$ cat config.mk
export PLATFORM = asap7
export DESIGN_NAME = dvi_pixel_feeder
export DESIGN_NICKNAME = d
export VERILOG_FILES = /design/src/rtl/dvi_pixel_feeder_pkg.sv /design/src/rtl/dvi_word_fifo.sv /design/src/rtl/dvi_pixel_feeder.sv
export SDC_FILE = /design/constraint.sdc
export NUM_CORES = 1
export LEC_CHECK = 0
export BUFFER_PORTS_ARGS = -buffer_cell BUFx2_ASAP7_75t_R
export CAP_MARGIN = 10
export CORE_ASPECT_RATIO = 1.2
export CORE_MARGIN = 0.75
export CORE_UTILIZATION = 51
export CORNER = BC
export CTS_CLUSTER_DIAMETER = 8
export CTS_CLUSTER_SIZE = 8
export DETAILED_ROUTE_END_ITERATION = 10
export PLACE_DENSITY = 0.75
export SLEW_MARGIN = 20
export SYNTH_ARGS = -nofsm -noshare
export SYNTH_HDL_FRONTEND = slang
export SYNTH_SLANG_ARGS = --single-unit
$ cat constraint.sdc
# times in ps, capacitances in fF
create_clock -name clock -period 275 [get_ports clock]
set_input_delay 0 -clock clock [delete_from_list [all_inputs] [get_ports clock]]
set_output_delay 0 -clock clock [all_outputs]
set_load 2 [all_outputs]
$ cat src/rtl/dvi_pixel_feeder_pkg.sv
// Shared graphics definitions: pixel/word widths and DVI word packing helpers.
package dvi_pixel_feeder_pkg;

    localparam int PIXEL_W = 24;
    localparam int WORD_W  = 64;

    // Two-pixel DVI word: pixel0 lands in the upper half (offset 0), pixel1 in the lower.
    function automatic logic [WORD_W-1:0] pack_word(input logic [PIXEL_W-1:0] p0,
                                                    input logic [PIXEL_W-1:0] p1);
        return {8'h00, p0, 8'h00, p1};
    endfunction

    // Word shown when nothing valid is held: the fill colour in both slots.
    function automatic logic [WORD_W-1:0] fill_word(input logic [PIXEL_W-1:0] color);
        return pack_word(color, color);
    endfunction

endpackage

$ cat src/rtl/dvi_word_fifo.sv
// DEPTH x 64-bit synchronous FIFO with show-ahead read data, count, full and empty.
module dvi_word_fifo
    import dvi_pixel_feeder_pkg::*;
#(
    parameter int DEPTH = 16
) (
    input  logic                     clock,
    input  logic                     reset,
    input  logic                     push_i,
    input  logic [WORD_W-1:0]        push_data_i,
    input  logic                     pop_i,
    output logic [WORD_W-1:0]        pop_data_o,
    output logic [$clog2(DEPTH):0]   count_o,
    output logic                     full_o,
    output logic                     empty_o
);

    localparam int AW = $clog2(DEPTH);
    localparam logic [AW:0] FULL_CNT = (AW+1)'(DEPTH);

    logic [AW-1:0]     wr_ptr_q, wr_ptr_d;
    logic [AW-1:0]     rd_ptr_q, rd_ptr_d;
    logic [AW:0]       count_q, count_d;
    logic [WORD_W-1:0] mem_q [DEPTH];
    logic              push_en;
    logic              pop_en;

    assign full_o     = (count_q == FULL_CNT);
    assign empty_o    = (count_q == '0);
    assign count_o    = count_q;
    assign pop_data_o = mem_q[rd_ptr_q];
    assign push_en    = push_i && !full_o;
    assign pop_en     = pop_i && !empty_o;

    // Next pointers wrap naturally because DEPTH is a power of two.
    always_comb begin
        wr_ptr_d = wr_ptr_q;
        rd_ptr_d = rd_ptr_q;
        count_d  = count_q;
        if (push_en) wr_ptr_d = wr_ptr_q + 1'b1;
        if (pop_en)  rd_ptr_d = rd_ptr_q + 1'b1;
        if (push_en && !pop_en)      count_d = count_q + 1'b1;
        else if (!push_en && pop_en) count_d = count_q - 1'b1;
    end

    // Control state: pointers and occupancy.
    always_ff @(posedge clock or posedge reset) begin
        if (reset) begin
            wr_ptr_q <= '0;
            rd_ptr_q <= '0;
            count_q  <= '0;
        end else begin
            wr_ptr_q <= wr_ptr_d;
            rd_ptr_q <= rd_ptr_d;
            count_q  <= count_d;
        end
    end

    // Storage array; contents are don't-care until written, so no reset.
    always_ff @(posedge clock) begin
        if (push_en) mem_q[wr_ptr_q] <= push_data_i;
    end

endmodule

$ cat src/rtl/dvi_pixel_feeder.sv
// Packs 24-bit pixels in pairs into 64-bit DVI words, buffers them and presents
// a show-ahead word that advances on each DVI request.
module dvi_pixel_feeder
    import dvi_pixel_feeder_pkg::*;
#(
    parameter int                 DEPTH      = 16,
    parameter logic [PIXEL_W-1:0] FILL_COLOR = 24'h000000
) (
    input  logic                     clock,
    input  logic                     reset,
    input  logic                     pix_valid,
    input  logic [PIXEL_W-1:0]       pix_data,
    output logic                     pix_ready,
    input  logic                     request,
    output logic [WORD_W-1:0]        data,
    output logic [$clog2(DEPTH)+1:0] level,
    output logic                     underflow,
    input  logic                     clear_underflow
);

    localparam int                LW     = $clog2(DEPTH) + 2;
    localparam logic [WORD_W-1:0] FILL_W = fill_word(FILL_COLOR);

    logic                     half_q, half_d;
    logic [PIXEL_W-1:0]       hi_q, hi_d;
    logic [WORD_W-1:0]        data_q, data_d;
    logic                     out_valid_q, out_valid_d;
    logic                     underflow_q, underflow_d;

    logic                     handshake;
    logic                     fifo_push;
    logic                     fifo_pop;
    logic [WORD_W-1:0]        fifo_rdata;
    logic [$clog2(DEPTH):0]   fifo_count;
    logic                     fifo_full;
    logic                     fifo_empty;

    // Second pixel of a pair only goes in when the FIFO has room right now.
    assign pix_ready = !half_q || !fifo_full;
    assign handshake = pix_valid && pix_ready;

    dvi_word_fifo #(
        .DEPTH (DEPTH)
    ) u_fifo (
        .clock       (clock),
        .reset       (reset),
        .push_i      (fifo_push),
        .push_data_i (pack_word(hi_q, pix_data)),
        .pop_i       (fifo_pop),
        .pop_data_o  (fifo_rdata),
        .count_o     (fifo_count),
        .full_o      (fifo_full),
        .empty_o     (fifo_empty)
    );

    // Packer: hold the first pixel, push the pair when its partner arrives.
    always_comb begin
        half_d    = half_q;
        hi_d      = hi_q;
        fifo_push = 1'b0;
        if (handshake) begin
            if (!half_q) begin
                hi_d   = pix_data;
                half_d = 1'b1;
            end else begin
                fifo_push = 1'b1;
                half_d    = 1'b0;
            end
        end
    end

    // Output stage and underflow tracking, evaluated in priority order.
    always_comb begin
        data_d      = data_q;
        out_valid_d = out_valid_q;
        underflow_d = underflow_q;
        fifo_pop    = 1'b0;
        if (clear_underflow) underflow_d = 1'b0;
        if (request) begin
            if (out_valid_q) begin
                if (!fifo_empty) begin
                    fifo_pop = 1'b1;
                    data_d   = fifo_rdata;
                end else begin
                    data_d      = FILL_W;
                    out_valid_d = 1'b0;
                end
            end else begin
                // Set wins over a coincident clear.
                underflow_d = 1'b1;
            end
        end else if (!out_valid_q && !fifo_empty) begin
            fifo_pop    = 1'b1;
            data_d      = fifo_rdata;
            out_valid_d = 1'b1;
        end
    end

    // Control and output registers; reset discards any half pair and the held word.
    always_ff @(posedge clock or posedge reset) begin
        if (reset) begin
            half_q      <= 1'b0;
            data_q      <= FILL_W;
            out_valid_q <= 1'b0;
            underflow_q <= 1'b0;
        end else begin
            half_q      <= half_d;
            data_q      <= data_d;
            out_valid_q <= out_valid_d;
            underflow_q <= underflow_d;
        end
    end

    // First-pixel holding register; only meaningful while half_q is set.
    always_ff @(posedge clock) begin
        hi_q <= hi_d;
    end

    assign data      = data_q;
    assign underflow = underflow_q;
    assign level     = {1'b0, fifo_count} + {{(LW-1){1'b0}}, out_valid_q};

endmodule
== Yosys cells after proc, flatten, opt, wreduce, memory -nomap -nowiden ==
Memories as Yosys holds them, arrays and structs flattened.
Index checks and enable logic that the tools add are counted.

* Bits in registers: 104
* Bits in writable memories: 768
* Input port bits: 29
* Output and inout bits: 72
* Memories kept: 1

{| class="wikitable"
|+ Memory list
! name !! depth !! bits a word !! rd ports !! clocked after memory_dff !! wr ports !! RTL line !! RTL
|-
| u_fifo.mem_q || 16 || 48 || 1 || 0 || 1 || dvi_word_fifo.sv:24 || <nowiki>logic [WORD_W-1:0] mem_q [DEPTH];</nowiki>
|}

* Add/sub/neg operators: 5
* Equal/unequal tests: 2
* Muxes and demuxes: 20
* Bitwise operators: 1
* Reductions and logical operators: 18

{| class="wikitable"
|+ Operators by type and width
! kind !! count
|-
| 64-bit two-way mux || 4
|-
| 1-bit two-way mux || 14
|-
| 5-bit two-way mux || 2
|-
| 4-bit by 1-bit adder with 4-bit output (second input constant) || 2
|-
| 5-bit by 1-bit adder with 6-bit output || 1
|-
| 1-bit logical AND || 6
|-
| 1-bit logical NOT || 6
|-
| 5-bit by 1-bit adder with 5-bit output (second input constant) || 1
|-
| 5-bit equality test (second input constant) || 1
|-
| 5-bit logical NOT || 1
|-
| 5-bit by 1-bit subtractor with 5-bit output (second input constant) || 1
|-
| 2-bit AND reduction || 2
|-
| 2-bit nonzero test || 2
|-
| 2-bit by 1-bit != test with 1-bit output (second input constant) || 1
|-
| 1-bit logical OR || 1
|-
| 1-bit inverter || 1
|}

== Longest topological paths before layout ==
Gate-level depths: netlist of run 1.

* Depth after elaboration: 10
* Gate-level depth with buffers: 11

== Cells and area by module ==
A second synthesis of run 1 with hierarchy kept.

* Cell total of the unflattened synthesis: 6114
* Area total of the unflattened synthesis: 785.046 sq um

{| class="wikitable"
|+ Modules (own cells, without submodules)
! module !! times used !! cells each !! area an instance (sq um)
|-
| dvi_word_fifo || 1 || 5473 || 706.226
|-
| dvi_pixel_feeder || 1 || 641 || 78.819
|}

== Worst setup path after synthesis of run 1 ==
No wires, ideal clock.

* Path type: register -> register
* Start point: reg u_fifo.count_q[2] (netlist: u_fifo.count_o[2])
* End point: reg u_fifo.count_q[3] (netlist: u_fifo.count_o[3])
* Library setup time: 14.7 ps
* Arrival time: 271.3 ps
* Data required time: 260.3 ps
* Path slack: -11.0 ps
* Stages on the path, launching flop included: 12
* Period minus slack after synthesis: 286.0 ps
* Cell sequence: DFFASRHQNx1 > AND4x1 > BUFx3 > AO21x1 > BUFx2 > BUFx2 > BUFx2 > AND2x2 > FAx1 > AND3x1 > AO21x1 > XNOR2x2

* Longest elaborated chain between the ends: 9

{| class="wikitable"
|+ RTL lines
! element !! RTL line !! RTL
|-
| start: declaration || dvi_word_fifo.sv:23 || <nowiki>logic [AW:0] count_q, count_d;</nowiki>
|-
| start signal: assignment || dvi_word_fifo.sv:55 || <nowiki>count_q <= count_d;</nowiki>
|-
| 5-bit logical NOT / 5-bit equality test (equally long branches) || dvi_word_fifo.sv:29, dvi_word_fifo.sv:28 ||
|-
| 1-bit logical NOT, on equally long branches || - ||
|-
| 1-bit logical AND / 1-bit logical OR (equally long branches) || dvi_pixel_feeder.sv:92, dvi_pixel_feeder.sv:39 ||
|-
| 1-bit two-way mux / 1-bit logical AND (equally long branches) || dvi_pixel_feeder.sv:92, dvi_pixel_feeder.sv:40 ||
|-
| 1-bit two-way mux, on equally long branches || dvi_pixel_feeder.sv:79, dvi_pixel_feeder.sv:61 ||
|-
| 1-bit logical AND, on equally long branches || dvi_word_fifo.sv:33, dvi_word_fifo.sv:32 ||
|-
| 1-bit logical NOT, on equally long branches || dvi_word_fifo.sv:42, dvi_word_fifo.sv:43 ||
|-
| 1-bit logical AND, on equally long branches || dvi_word_fifo.sv:42, dvi_word_fifo.sv:43 ||
|-
| 5-bit two-way mux / 2-bit nonzero test (equally long branches) || - ||
|}

Several ways; a longest one is shown, not always the timed one. The select of a mux whose other input is x is not followed.
A chain may end at the register's enable or synchronous reset.

== Worst setup path after layout of run 1 ==
* Start point: reg half_q
* End point: mem u_fifo.mem_q[10][46] (netlist bit)

* Longest elaborated chain between the ends: 7

{| class="wikitable"
|+ RTL lines
! element !! RTL line !! RTL
|-
| start: declaration || dvi_pixel_feeder.sv:24 || <nowiki>logic half_q, half_d;</nowiki>
|-
| start signal: assignment || dvi_pixel_feeder.sv:107 || <nowiki>half_q <= half_d;</nowiki>
|-
| 1-bit logical NOT || - ||
|-
| 1-bit logical OR || dvi_pixel_feeder.sv:39 || <nowiki>assign pix_ready = !half_q || !fifo_full;</nowiki>
|-
| 1-bit logical AND || dvi_pixel_feeder.sv:40 || <nowiki>assign handshake = pix_valid && pix_ready;</nowiki>
|-
| 1-bit two-way mux (*) || dvi_pixel_feeder.sv:61 || <nowiki>if (handshake) begin</nowiki>
|-
| 1-bit logical AND (*) || dvi_word_fifo.sv:32 || <nowiki>assign push_en = push_i && !full_o;</nowiki>
|-
| 1-bit two-way mux (*) || dvi_word_fifo.sv:61 || <nowiki>if (push_en) mem_q[wr_ptr_q] <= push_data_i;</nowiki>
|-
| 1-bit two-way mux (not written as such) (*) || dvi_word_fifo.sv:61 ||
|-
| end: declaration || dvi_word_fifo.sv:24 ||
|}

Mark *: on every way between the ends. The rest lies on a longest branch, timed or not.

==> flow_metrics.py, run 1 <==
metrics = {
    "outcome": {
        "run_status": "finished, final reports clean",
    },
    "final_layout": {
        "area_of_all_placed_cells_without_fillers_um2": 620,
        "antenna_cells": 0,
        "fillers": 5341,
        "share_of_layout_cells_above_drive_strength_1_pct": 29.8,
        "final_net_count": 4368,
        "area_delta_synth_final_pct": 10.3,
    },
    "clock_network": {
        "ctsHtreeMaxLevel": 3,
        "clock-root-buffer": "BUFx8",
        "ctsResizeCount": 0,
        "cts.path.max_buffers": 3,
        "cts_sinks": 856,
        "tritoncts.num_buffers": 117,
        "clk_pin_slew_ps": 8,
        "cts_tree": "done",
        "clkLatencyLatePin_ps": 86,
        "cts_hold_repair_buffers": 160,
        "post_cts.repair.setup_buffers": 0,
    },
    "placement": {
        "place.detailed.hpwl_um": 8190,
        "placement.cell_area_um2": 567,
        "dp_worst_setup_slack_ps": 16.5,
        "gp_congestion": 0.558,
        "buffer_ports.inserted": 84,
    },
    "power_and_ir_drop": {
        "total_leakage_power_nw": 393,
        "combPwrFrac_pct": 36.7,
        "p_sw_mw": 8.58,
        "power_switching_share_pct": 32.5,
        "clock_power_share_pct": 23.5,
        "p_per_area_nw_per_um2": 42500,
        "share_seq_of_total_power_pct": 39.8,
        "p_total_mw": 26.4,
        "power.internal_mw": 17.8,
        "vdd_drop_max_mv": 15.9,
    },
    "worst_setup_path": {
        "timing.critical_path.arrival_ps": 338,
        "cp-start-kind": "flip-flop",
        "criticalPathCategory": "reg -> reg",
        "critPathMaxFanout": 41,
        "r2r_slack_ps": 8,
        "worst_setup_ep_type": "flip-flop",
        "critPathRequiredTime_ps": 346,
    },
    "timing": {
        "setup-tns-final_ps": 0,
        "skew_ps": 10.7,
        "worst_slew_pin_tran_ps": 168,
        "finalHoldViolCount": 0,
        "final_critical_path_share_of_the_clock_period_pct": 97.1,
        "worst_slack_ps": 8.08,
        "timing.final.crit_period_ps": 267,
        "timing.final.max_slew_violations": 0,
        "setup_repair_after_global_routing_missed_its_margin": "false",
        "timing.fmax_mhz": 3750,
        "worst_slew_margin_rel_pct": 47.4,
        "setup_violations": 0,
        "whs_ps": 9.82,
    },
    "global_route": {
        "grt.total_usage_pct": 13.3,
        "global_route_wire_length_before_repair_um": 20100,
        "grt_max_degree": 88,
        "remaining_overflow_grt": 0,
        "vias_in_the_first_global_route": 35100,
    },
    "synthesis": {
        "synth_area_leaders": "DFFHQNx1 (41%), AO21x1 (10%), AND2x2 (7.8%)",
        "synth_most_common_cell": "DFFHQNx1",
        "ys.flop_type": "DFFHQNx1",
        "yosys_warnings": 1,
        "yosysTopAreaCellShare_pct": 41.1,
        "synthDominantAreaCellType": "DFFHQNx1",
        "synthTopCellsByCount": "DFFHQNx1 (792), AO21x1 (648), AND2x2 (504)",
        "postSynth.asyncResetShare_pct": 7.48,
        "syn-mean-instance-area_um2": 0.134,
        "netlist_area_um2": 562,
        "synth_seq_cells": 856,
        "yosysUniqueCellTypes": 33,
        "syn-instance-count": 4184,
        "seq_area_frac_synth_pct": 45.4,
    },
    "job": {
        "max_cap_violations": 0,
    },
    "floorplanning": {
        "dieArea_um2": 1200,
        "die_x_um": 31.8,
        "coreArea_um2": 1100,
        "rows": 134,
        "die_y_um": 37.9,
        "design.portCount": 101,
        "start_util_pct": 51.3,
    },
    "routing": {
        "wl_m2_um": 4660,
        "drc_errors": 0,
        "dr_total_vias": 38900,
        "m3_wirelength_um": 7000,
        "totalWireLength_um": 13500,
        "antenna_violating_nets_post_route": 0,
        "detail_route.iter0.violations": 994,
        "avgViaCountPerCell": 8.24,
        "firstDrtPassIters": 4,
        "m4_length_um": 1540,
        "route.detailed.wl_per_inst_um": 2.85,
    },
    "hold_path": {
        "hold_path.class": "in -> reg",
    },
}
per-layer routing:
metal,global-route usage (%),vias up,share of wire [%]
M1,-,14400,-
M2,30.4,21600,35
M3,29.1,2514,52
M4,2.48,339,11
M5,2.29,0,2.1
M6,0,0,0
M7,0,-,0
metrics by stage:
stage	instances	util (%)
2_1_floorplan	4262	-
3_3_place_gp	4395	51.8
3_5_place_dp	4395	51.8
4_1_cts	4727	56.6
5_1_grt	4727	56.6
6_report	4727	56.6
layout make-up:
type | count | area (um^2) | share of cell area [%]
inverter | 172 | 7.57 | 1.22
tap | 336 | 9.80 | 1.58
clock inverter | 5 | 1.21 | 0.195
multi-input combinational | 2715 | 267 | 43.0
sequential | 856 | 255 | 41.1
timing repair buffer | 396 | 36.2 | 5.84
tie | 80 | 3.50 | 0.564
clock buffer | 167 | 40.1 | 6.47
kinds of logic after synthesis:
logic type / share of synthesized area, %
flops: 45.4
fa+ha+maj: 0.0596
simple gates: 20.3
buf+inv: 7.23
other cells: 0.0156
xor+xnor: 0.399
compound gates: 26.6
power groups by stage:
| stage | logic [mW] | clock network, mW | registers [mW] |
|---|---|---|---|
| final | 9.68 | 6.20 | 10.5 |
| after global routing | 10.0 | 6.38 | 10.6 |
| after CTS | 9.61 | 6.20 | 10.5 |
| after detailed placement | 9.48 | 0 | 10.6 |
| after global placement | 9.40 | 0 | 10.6 |
| after floorplan | 8.42 | 0 | 10.3 |
registers in the layout, indices dropped and copies added (netlist names):
register / flops
out_valid_q: 1
hi_q: 24
u_fifo.wr_ptr_q: 4
u_fifo.count_o: 5
u_fifo.mem_q: 768
half_q: 1
data: 48
underflow: 1
u_fifo.rd_ptr_q: 4
cells in the final DEF, fill, tap and decap left out, types with 9 or more instances in the layout:
| cell | count |
|---|---|
| AO221x1 | 166 |
| INVx1 | 170 |
| AOI21x1 | 366 |
| DFFHQNx1 | 792 |
| DFFASRHQNx1 | 64 |
| NAND2x1 | 178 |
| OA22x2 | 22 |
| OA211x2 | 104 |
| BUFx16f | 109 |
| BUFx8 | 9 |
| OAI21x1 | 24 |
| BUFx6f | 82 |
| TIELOx1 | 16 |
| AO21x1 | 647 |
| XNOR2x2 | 10 |
| AND2x2 | 504 |
| NOR2x1 | 297 |
| BUFx2 | 293 |
| AND3x1 | 252 |
| OA21x2 | 71 |
| TIEHIx1 | 64 |
| BUFx3 | 69 |
| OR4x1 | 30 |
critical path, cell delays in order, from the launching register on:
cell and delay, ps:
DFFASRHQNx1 53, INVx1 33, AND4x2 35, BUFx6f 27
BUFx3 41, AND2x2 28, OA21x2 18
path summary, 6_finish.rpt:
check                                  endpoint                start  cells past startpoint
setup / recovery           u_fifo.mem_q[10][46]               half_q                      6
hold / removal              u_fifo.mem_q[12][0]          pix_data[0]                      6
setup reg to reg           u_fifo.mem_q[10][46]               half_q                      6
hold reg to reg             u_fifo.mem_q[4][40]  u_fifo.mem_q[4][40]                      1
max in group asynchronous              data[23]                reset                     10
min in group asynchronous              data[16]                reset                      9
No activity file was read; power rests on OpenSTA's default activity.
==> run 2, diff against run 1 <==
--- a/config.mk
+++ b/config.mk
@@ -5,16 +5,16 @@
 export SDC_FILE = /design/constraint.sdc
 export NUM_CORES = 1
 export LEC_CHECK = 0
-export BUFFER_PORTS_ARGS = -buffer_cell BUFx2_ASAP7_75t_R
+export BUFFER_PORTS_ARGS = -buffer_cell BUFx4_ASAP7_75t_R
 export CAP_MARGIN = 10
 export CORE_ASPECT_RATIO = 1.2
 export CORE_MARGIN = 0.75
-export CORE_UTILIZATION = 51
+export CORE_UTILIZATION = 60
 export CORNER = BC
 export CTS_CLUSTER_DIAMETER = 8
 export CTS_CLUSTER_SIZE = 8
 export DETAILED_ROUTE_END_ITERATION = 10
-export PLACE_DENSITY = 0.75
+export PLACE_DENSITY = 0.82
 export SLEW_MARGIN = 20
 export SYNTH_ARGS = -nofsm -noshare
 export SYNTH_HDL_FRONTEND = slang
==> constraint.sdc (replaced) <==
# times in ps, capacitances in fF
create_clock -name clock -period 330 [get_ports clock]
set_input_delay 0 -clock clock [delete_from_list [all_inputs] [get_ports clock]]
set_output_delay 0 -clock clock [all_outputs]
set_load 2 [all_outputs]
==> run 2 against run 1 <==
First-iteration DRC count is 7.2% higher. Global-route usage is 2.3 points higher. Sequential cell count stayed put. Largest cell class unchanged.
==> flow_metrics.py, run 2 (synthesis results as in run 1) <==
metrics = {
    "outcome": {
        "run_status": "finished, final reports clean",
    },
    "worst_setup_path": {
        "worst_setup_ep_type": "flip-flop",
        "critical_path.reg2reg.startpoint": "u_fifo.count_o[0]",
        "critical_path.startpoint": "u_fifo.count_o[0]",
        "critPathMaxFanout": 51,
        "timing.critical_path.arrival_ps": 377,
        "endpoint": "u_fifo.mem_q[10][46]",
        "criticalPathCategory": "reg -> reg",
        "critPathRequiredTime_ps": 399,
        "crit-reg2reg-capture": "u_fifo.mem_q[10][46]",
        "r2r_cells": 7,
        "cp-start-kind": "flip-flop",
        "r2r_slack_ps": 22,
    },
    "clock_network": {
        "clock-root-buffer": "BUFx8",
        "cts_tree": "done",
        "cts.path.max_buffers": 3,
        "tritoncts.num_buffers": 117,
        "ctsResizeCount": 0,
        "ctsHtreeMaxLevel": 3,
        "cts_sinks": 856,
        "post_cts.repair.setup_buffers": 0,
        "clkLatencyLatePin_ps": 88,
        "clk_pin_slew_ps": 9,
    },
    "global_route": {
        "global_route_wire_length_before_repair_um": 20200,
        "grt_max_degree": 108,
        "remaining_overflow_grt": 0,
        "grt_most_used_layer": "M2",
        "grt.m3_usage_pct": 34.0,
        "global_route.usage.m4_pct": 3.11,
        "vias_in_the_first_global_route": 35600,
        "grt.total_usage_pct": 15.6,
        "global_route.usage.m2_pct": 35.6,
    },
    "placement": {
        "placement.cell_area_um2": 565,
        "buffer_ports.inserted": 84,
        "place.detailed.hpwl_um": 8160,
        "gp_congestion": 0.570,
        "dpl.cell_count": 4350,
    },
    "job": {
        "max_cap_violations": 0,
    },
    "timing": {
        "setup_violations": 0,
        "worst_slew_pin_tran_ps": 253,
        "timing.fmax_mhz": 3240,
        "setup-tns-final_ps": 0,
        "timing.final.crit_period_ps": 308,
        "setup_repair_after_global_routing_missed_its_margin": "false",
        "finalHoldViolCount": 0,
        "timing.final.max_slew_violations": 0,
        "skew_ps": 13.6,
        "worst_slew_margin_rel_pct": 20.9,
        "final_critical_path_share_of_the_clock_period_pct": 93.4,
    },
    "routing": {
        "totalWireLength_um": 13500,
        "m4_length_um": 1920,
        "drc_errors": 0,
        "avgViaCountPerCell": 8.44,
        "detail_route.iter0.violations": 1066,
        "wl_m2_um": 4290,
        "m3_wirelength_um": 6990,
        "route.detailed.wl_per_inst_um": 2.89,
        "firstDrtPassIters": 5,
        "dr_total_vias": 39500,
        "antenna_violating_nets_post_route": 0,
    },
    "final_layout": {
        "share_of_layout_cells_above_drive_strength_1_pct": 29.4,
        "antenna_cells": 0,
        "area_of_all_placed_cells_without_fillers_um2": 619,
        "top_register": "u_fifo.mem_q",
        "layoutNonFillerInstCount": 4677,
        "largest_register_ffs": 768,
        "final_net_count": 4347,
        "layout.core_utilization_pct": 66.8,
        "final_cell_mix": "DFFHQNx1 (792), AO21x1 (647), AND2x2 (504), AOI21x1 (366), NOR2x1 (297)",
        "layout.cells.most_common": "DFFHQNx1",
        "area_delta_synth_final_pct": 10.1,
    },
    "power_and_ir_drop": {
        "p_per_area_nw_per_um2": 35600,
        "vdd_drop_max_mv": 12.4,
        "total_leakage_power_nw": 392,
    },
    "hold_path": {
        "hold_path.class": "in -> async",
    },
    "floorplanning": {
        "dieArea_um2": 1030,
        "die_y_um": 35.0,
        "design.portCount": 101,
        "die_x_um": 29.4,
        "start_util_pct": 60.6,
        "rows": 123,
        "coreArea_um2": 927,
    },
}
-- run 2: changes by cell type in the layout (fill, tap and decap cells not counted) --
| cell | before | now |
|---|---|---|
| BUFx2 | 293 | 201 |
| BUFx3 | 69 | 83 |
| BUFx4 | 0 | 84 |
| BUFx4f | 0 | 1 |
| BUFx6f | 82 | 52 |
| CKINVDCx12 | 1 | 2 |
| CKINVDCx20 | 0 | 1 |
| INVx5 | 1 | 0 |
-- run 2: power breakdown --
part	total [mW]	switching (mW)	internal (mW)	leakage, nW
clock network	5.24	1.80	3.44	40.7
registers	8.78	1.45	7.34	121
logic	8.04	3.93	4.12	230
-- run 2: final cells by class --
type                       instances  area (um^2)
timing repair buffer             375         34.8
clock buffer                     165         40.4
sequential                       856          255
multi-input combinational       2715          267
inverter                         172         7.57
tap                              308         8.98
clock inverter                     6         2.04
fill                            4498          308
tie                               80         3.50
-- run 2: routing by layer --
metal	share of wire (%)	vias to the layer above
M7	0.022	-
M6	0.022	2
M5	2.3	4
M4	14	324
M3	52	3218
M2	32	21500
M1	-	14400
-- run 2: how the worst min path moves through the flow --
stage	startpoint	endpoint	slack (ps)	cells past startpoint
6_report	reset	data[49]	3	8
5_1_grt	reset	data[49]	0.3	8
4_1_cts	reset	data[49]	0.9	8
3_5_place_dp	request	out_valid_q	17	2
3_3_place_gp	request	out_valid_q	16	2
2_1_floorplan	request	out_valid_q	-4	1
-- run 2: worst max-delay path: stages (launching register included) --
cell and delay, ps:
DFFASRHQNx1 54, AND4x1 45, AOI211x1 31, BUFx6f 25
BUFx3 37, AND2x2 41, NAND2x1 9, OA21x2 18
-- run 2: what timing repair did --
item | in CTS | in global routing
hold buffers | 156 | 0
hold endpoints to repair | 537 | 0
endpoints found under the setup margin | 0 | 0
-- run 2: per-stage QoR --
| step | power, mW | hold slack [ps] | worst slack [ps] |
|---|---|---|---|
| finish | 22.1 | 2.99 | 21.7 |
| detailed placement | 16.7 | 16.5 | 39.7 |
| CTS | 22.0 | 0.885 | 34.2 |
| global route | 22.6 | 0.321 | 17.7 |
| floorplan | 15.6 | -4.34 | 44.0 |
| global placement | 16.6 | 16.0 | 41.5 |
==> run 3, diff against run 2 <==
--- a/config.mk
+++ b/config.mk
@@ -9,13 +9,15 @@
 export CAP_MARGIN = 10
 export CORE_ASPECT_RATIO = 1.2
 export CORE_MARGIN = 0.75
-export CORE_UTILIZATION = 60
+export CORE_UTILIZATION = 30
 export CORNER = BC
 export CTS_CLUSTER_DIAMETER = 8
 export CTS_CLUSTER_SIZE = 8
 export DETAILED_ROUTE_END_ITERATION = 10
-export PLACE_DENSITY = 0.82
+export PLACE_DENSITY = 0.49
 export SLEW_MARGIN = 20
 export SYNTH_ARGS = -nofsm -noshare
 export SYNTH_HDL_FRONTEND = slang
+export SYNTH_HIERARCHICAL = 1
+export SYNTH_MINIMUM_KEEP_SIZE = 0
 export SYNTH_SLANG_ARGS = --single-unit
==> run 3 against run 2 <==
Final cell count increased by 51%. Clock skew decreased by 3.5 ps. Fmax decreased by 3.9%. Sequential power increased by 39%. Non-clock buffer count increased by 244. Synthesized cell count increased by 46%.
==> flow_metrics.py, run 3 <==
metrics = {
    "synthesis": {
        "yosys_warnings": 33,
        "synthDominantAreaCellType": "DFFHQNx1",
        "netlist_area_um2": 785,
        "yosysTopAreaCellShare_pct": 38.9,
        "seq_area_frac_synth_pct": 42.8,
        "ys.flop_type": "DFFHQNx1",
        "synth_area_leaders": "DFFHQNx1 (39%), NOR2x1 (11%), OA211x2 (7.6%)",
        "synthTopCellsByCount": "DFFHQNx1 (1,048), NOR2x1 (990), INVx1 (622)",
        "syn-instance-count": 6114,
        "yosysUniqueCellTypes": 35,
        "syn-mean-instance-area_um2": 0.128,
        "postSynth.asyncResetShare_pct": 7.09,
        "synth_seq_cells": 1128,
        "synth_most_common_cell": "DFFHQNx1",
    },
    "timing": {
        "skew_ps": 10.2,
        "finalHoldViolCount": 0,
        "timing.final.max_slew_violations": 0,
        "final_critical_path_share_of_the_clock_period_pct": 97.2,
        "setup-tns-final_ps": 0,
        "timing.fmax_mhz": 3120,
        "setup_repair_after_global_routing_missed_its_margin": "false",
        "worst_slack_ps": 9.34,
        "setup_violations": 0,
        "worst_slew_margin_rel_pct": 39.0,
        "worst_slew_pin_tran_ps": 195,
        "timing.final.crit_period_ps": 321,
        "whs_ps": 20.5,
    },
    "worst_setup_path": {
        "cp_cell_sequence": "INVx3 > BUFx3 > OA211x2 > OA33x2 > AND3x1 > AND3x1 > OR4x1",
        "worst_path_dominant_cell_family": "compound AO/OA/AOI/OAI gates",
        "worst_setup_ep_type": "flip-flop",
        "critical_path.max_stage_delay_ps": 67,
        "timing.critical_path.mode_cell": "AND3x1",
        "crit-reg2reg-capture": "data[21]",
        "endpoint": "data[21]",
        "slowest_stage": "OA211x2",
        "timing.critical_path.arrival_ps": 406,
        "criticalPathCategory": "reg -> reg",
        "critPathRequiredTime_ps": 415,
        "critical_path.reg2reg.startpoint": "u_fifo/rd_ptr_q[0]",
        "critical_path.startpoint": "u_fifo/rd_ptr_q[0]",
        "cp.depth": 7,
        "critical_path.n_buffers_inverters": 2,
        "critPathMaxFanout": 47,
        "r2r_slack_ps": 9,
        "cp-start-kind": "flip-flop",
        "r2r_cells": 7,
    },
    "placement": {
        "place.detailed.hpwl_um": 12600,
        "buffer_ports.inserted": 100,
        "placement.cell_area_um2": 796,
        "dpl.cell_count": 6641,
        "dp_worst_setup_slack_ps": 31.6,
        "gp_congestion": 0.548,
    },
    "clock_network": {
        "clk_pin_slew_ps": 9,
        "clock-root-buffer": "BUFx16f",
        "ctsHtreeMaxLevel": 4,
        "cts.path.max_buffers": 4,
        "cts_sinks": 1128,
        "tritoncts.num_buffers": 169,
        "cts_tree": "done",
        "clkLatencyLatePin_ps": 95,
        "post_cts.repair.setup_buffers": 0,
    },
    "final_layout": {
        "share_of_layout_cells_above_drive_strength_1_pct": 29.3,
        "area_delta_synth_final_pct": 13.4,
        "antenna_cells": 0,
        "layout.core_utilization_pct": 34.1,
        "layout.cells.most_common": "DFFHQNx1",
        "area_of_all_placed_cells_without_fillers_um2": 890,
        "largest_register_ffs": 1024,
        "layoutNonFillerInstCount": 7083,
        "final_cell_mix": "DFFHQNx1 (1,048), NOR2x1 (990), INVx1 (616), NAND2x1 (582), AO21x1 (538)",
        "final_net_count": 6555,
        "top_register": "u_fifo/mem_q",
    },
    "floorplanning": {
        "dieArea_um2": 2770,
        "coreArea_um2": 2610,
        "start_util_pct": 30.1,
        "die_x_um": 48.2,
        "design.portCount": 101,
        "rows": 207,
        "die_y_um": 57.5,
    },
    "job": {
        "max_cap_violations": 0,
    },
    "routing": {
        "route.detailed.wl_per_inst_um": 2.83,
        "firstDrtPassIters": 4,
        "drc_errors": 0,
        "avgViaCountPerCell": 7.47,
        "antenna_violating_nets_post_route": 0,
        "totalWireLength_um": 20100,
        "dr_total_vias": 52900,
        "detail_route.iter0.violations": 1216,
    },
    "power_and_ir_drop": {
        "vdd_drop_max_mv": 8.81,
        "total_leakage_power_nw": 568,
        "p_per_area_nw_per_um2": 39500,
        "p_total_mw": 35.1,
    },
    "global_route": {
        "global_route.usage.m4_pct": 1.44,
        "global_route_wire_length_before_repair_um": 28900,
        "vias_in_the_first_global_route": 47200,
        "grt.total_usage_pct": 8.45,
        "grt_max_degree": 71,
        "grt.m3_usage_pct": 17.3,
        "global_route.usage.m2_pct": 20.8,
        "grt_most_used_layer": "M2",
        "remaining_overflow_grt": 0,
    },
    "hold_path": {
        "worstHoldPathCells": 7,
        "hold_path.class": "in -> reg",
        "min-delay-start": "request",
    },
    "outcome": {
        "run_status": "finished, final reports clean",
    },
}
run 3: how the worst min path moves through the flow:
| stage | slack [ps] | to |
|---|---|---|
| after floorplan | 1 | half_q |
| after global placement | 22 | half_q |
| after detailed placement | 20 | data[7] |
| after CTS | 0.7 | u_fifo/mem_q[15][7] |
| after global routing | 13 | data[40] |
| final | 20 | data[40] |
run 3: worst reg2reg max path, stage by stage, from the launching register on:
cell and delay, ps:
DFFASRHQNx1 64, INVx3 20, BUFx3 26, OA211x2 116, OA33x2 31, AND3x1 17
AND3x1 15, OR4x1 25
run 3: cell type report:
class | instances | area [um^2]
clock buffer | 203 | 75.6
clock inverter | 8 | 1.52
fill | 11700 | 1720
inverter | 624 | 27.5
multi-input combinational | 3791 | 365
sequential | 1128 | 336
tap | 518 | 15.1
tie | 192 | 8.40
timing repair buffer | 619 | 61.3
run 3: logic make-up after synthesis:
logic type,synth area share (%)
other cells,0.0167
flops,42.8
buf+inv,10.9
compound gates,21.8
xor+xnor,0.327
fa+ha+maj,0.0594
simple gates,24.2
run 3: timing repair:
action                     in CTS  in global routing
hold endpoints to repair      552                  0
hold buffers                  231                  0
gates resized for setup         0                  1
setup endpoints to repair       0                  1
run 3: power by group:
group | internal, mW | total, mW | switching [mW]
sequential | 10.1 | 12.2 | 2.10
combinational | 7.40 | 13.6 | 6.21
clock | 6.85 | 9.33 | 2.48
total | 24.4 | 35.1 | 10.8
run 3: metal layers:
layer  routed length (um)  part of all wire, %
M7                      0                    0
M6                      0                    0
M5                    412                  2.1
M4                   1120                  5.6
M3                   9680                   48
M2                   8850                   44
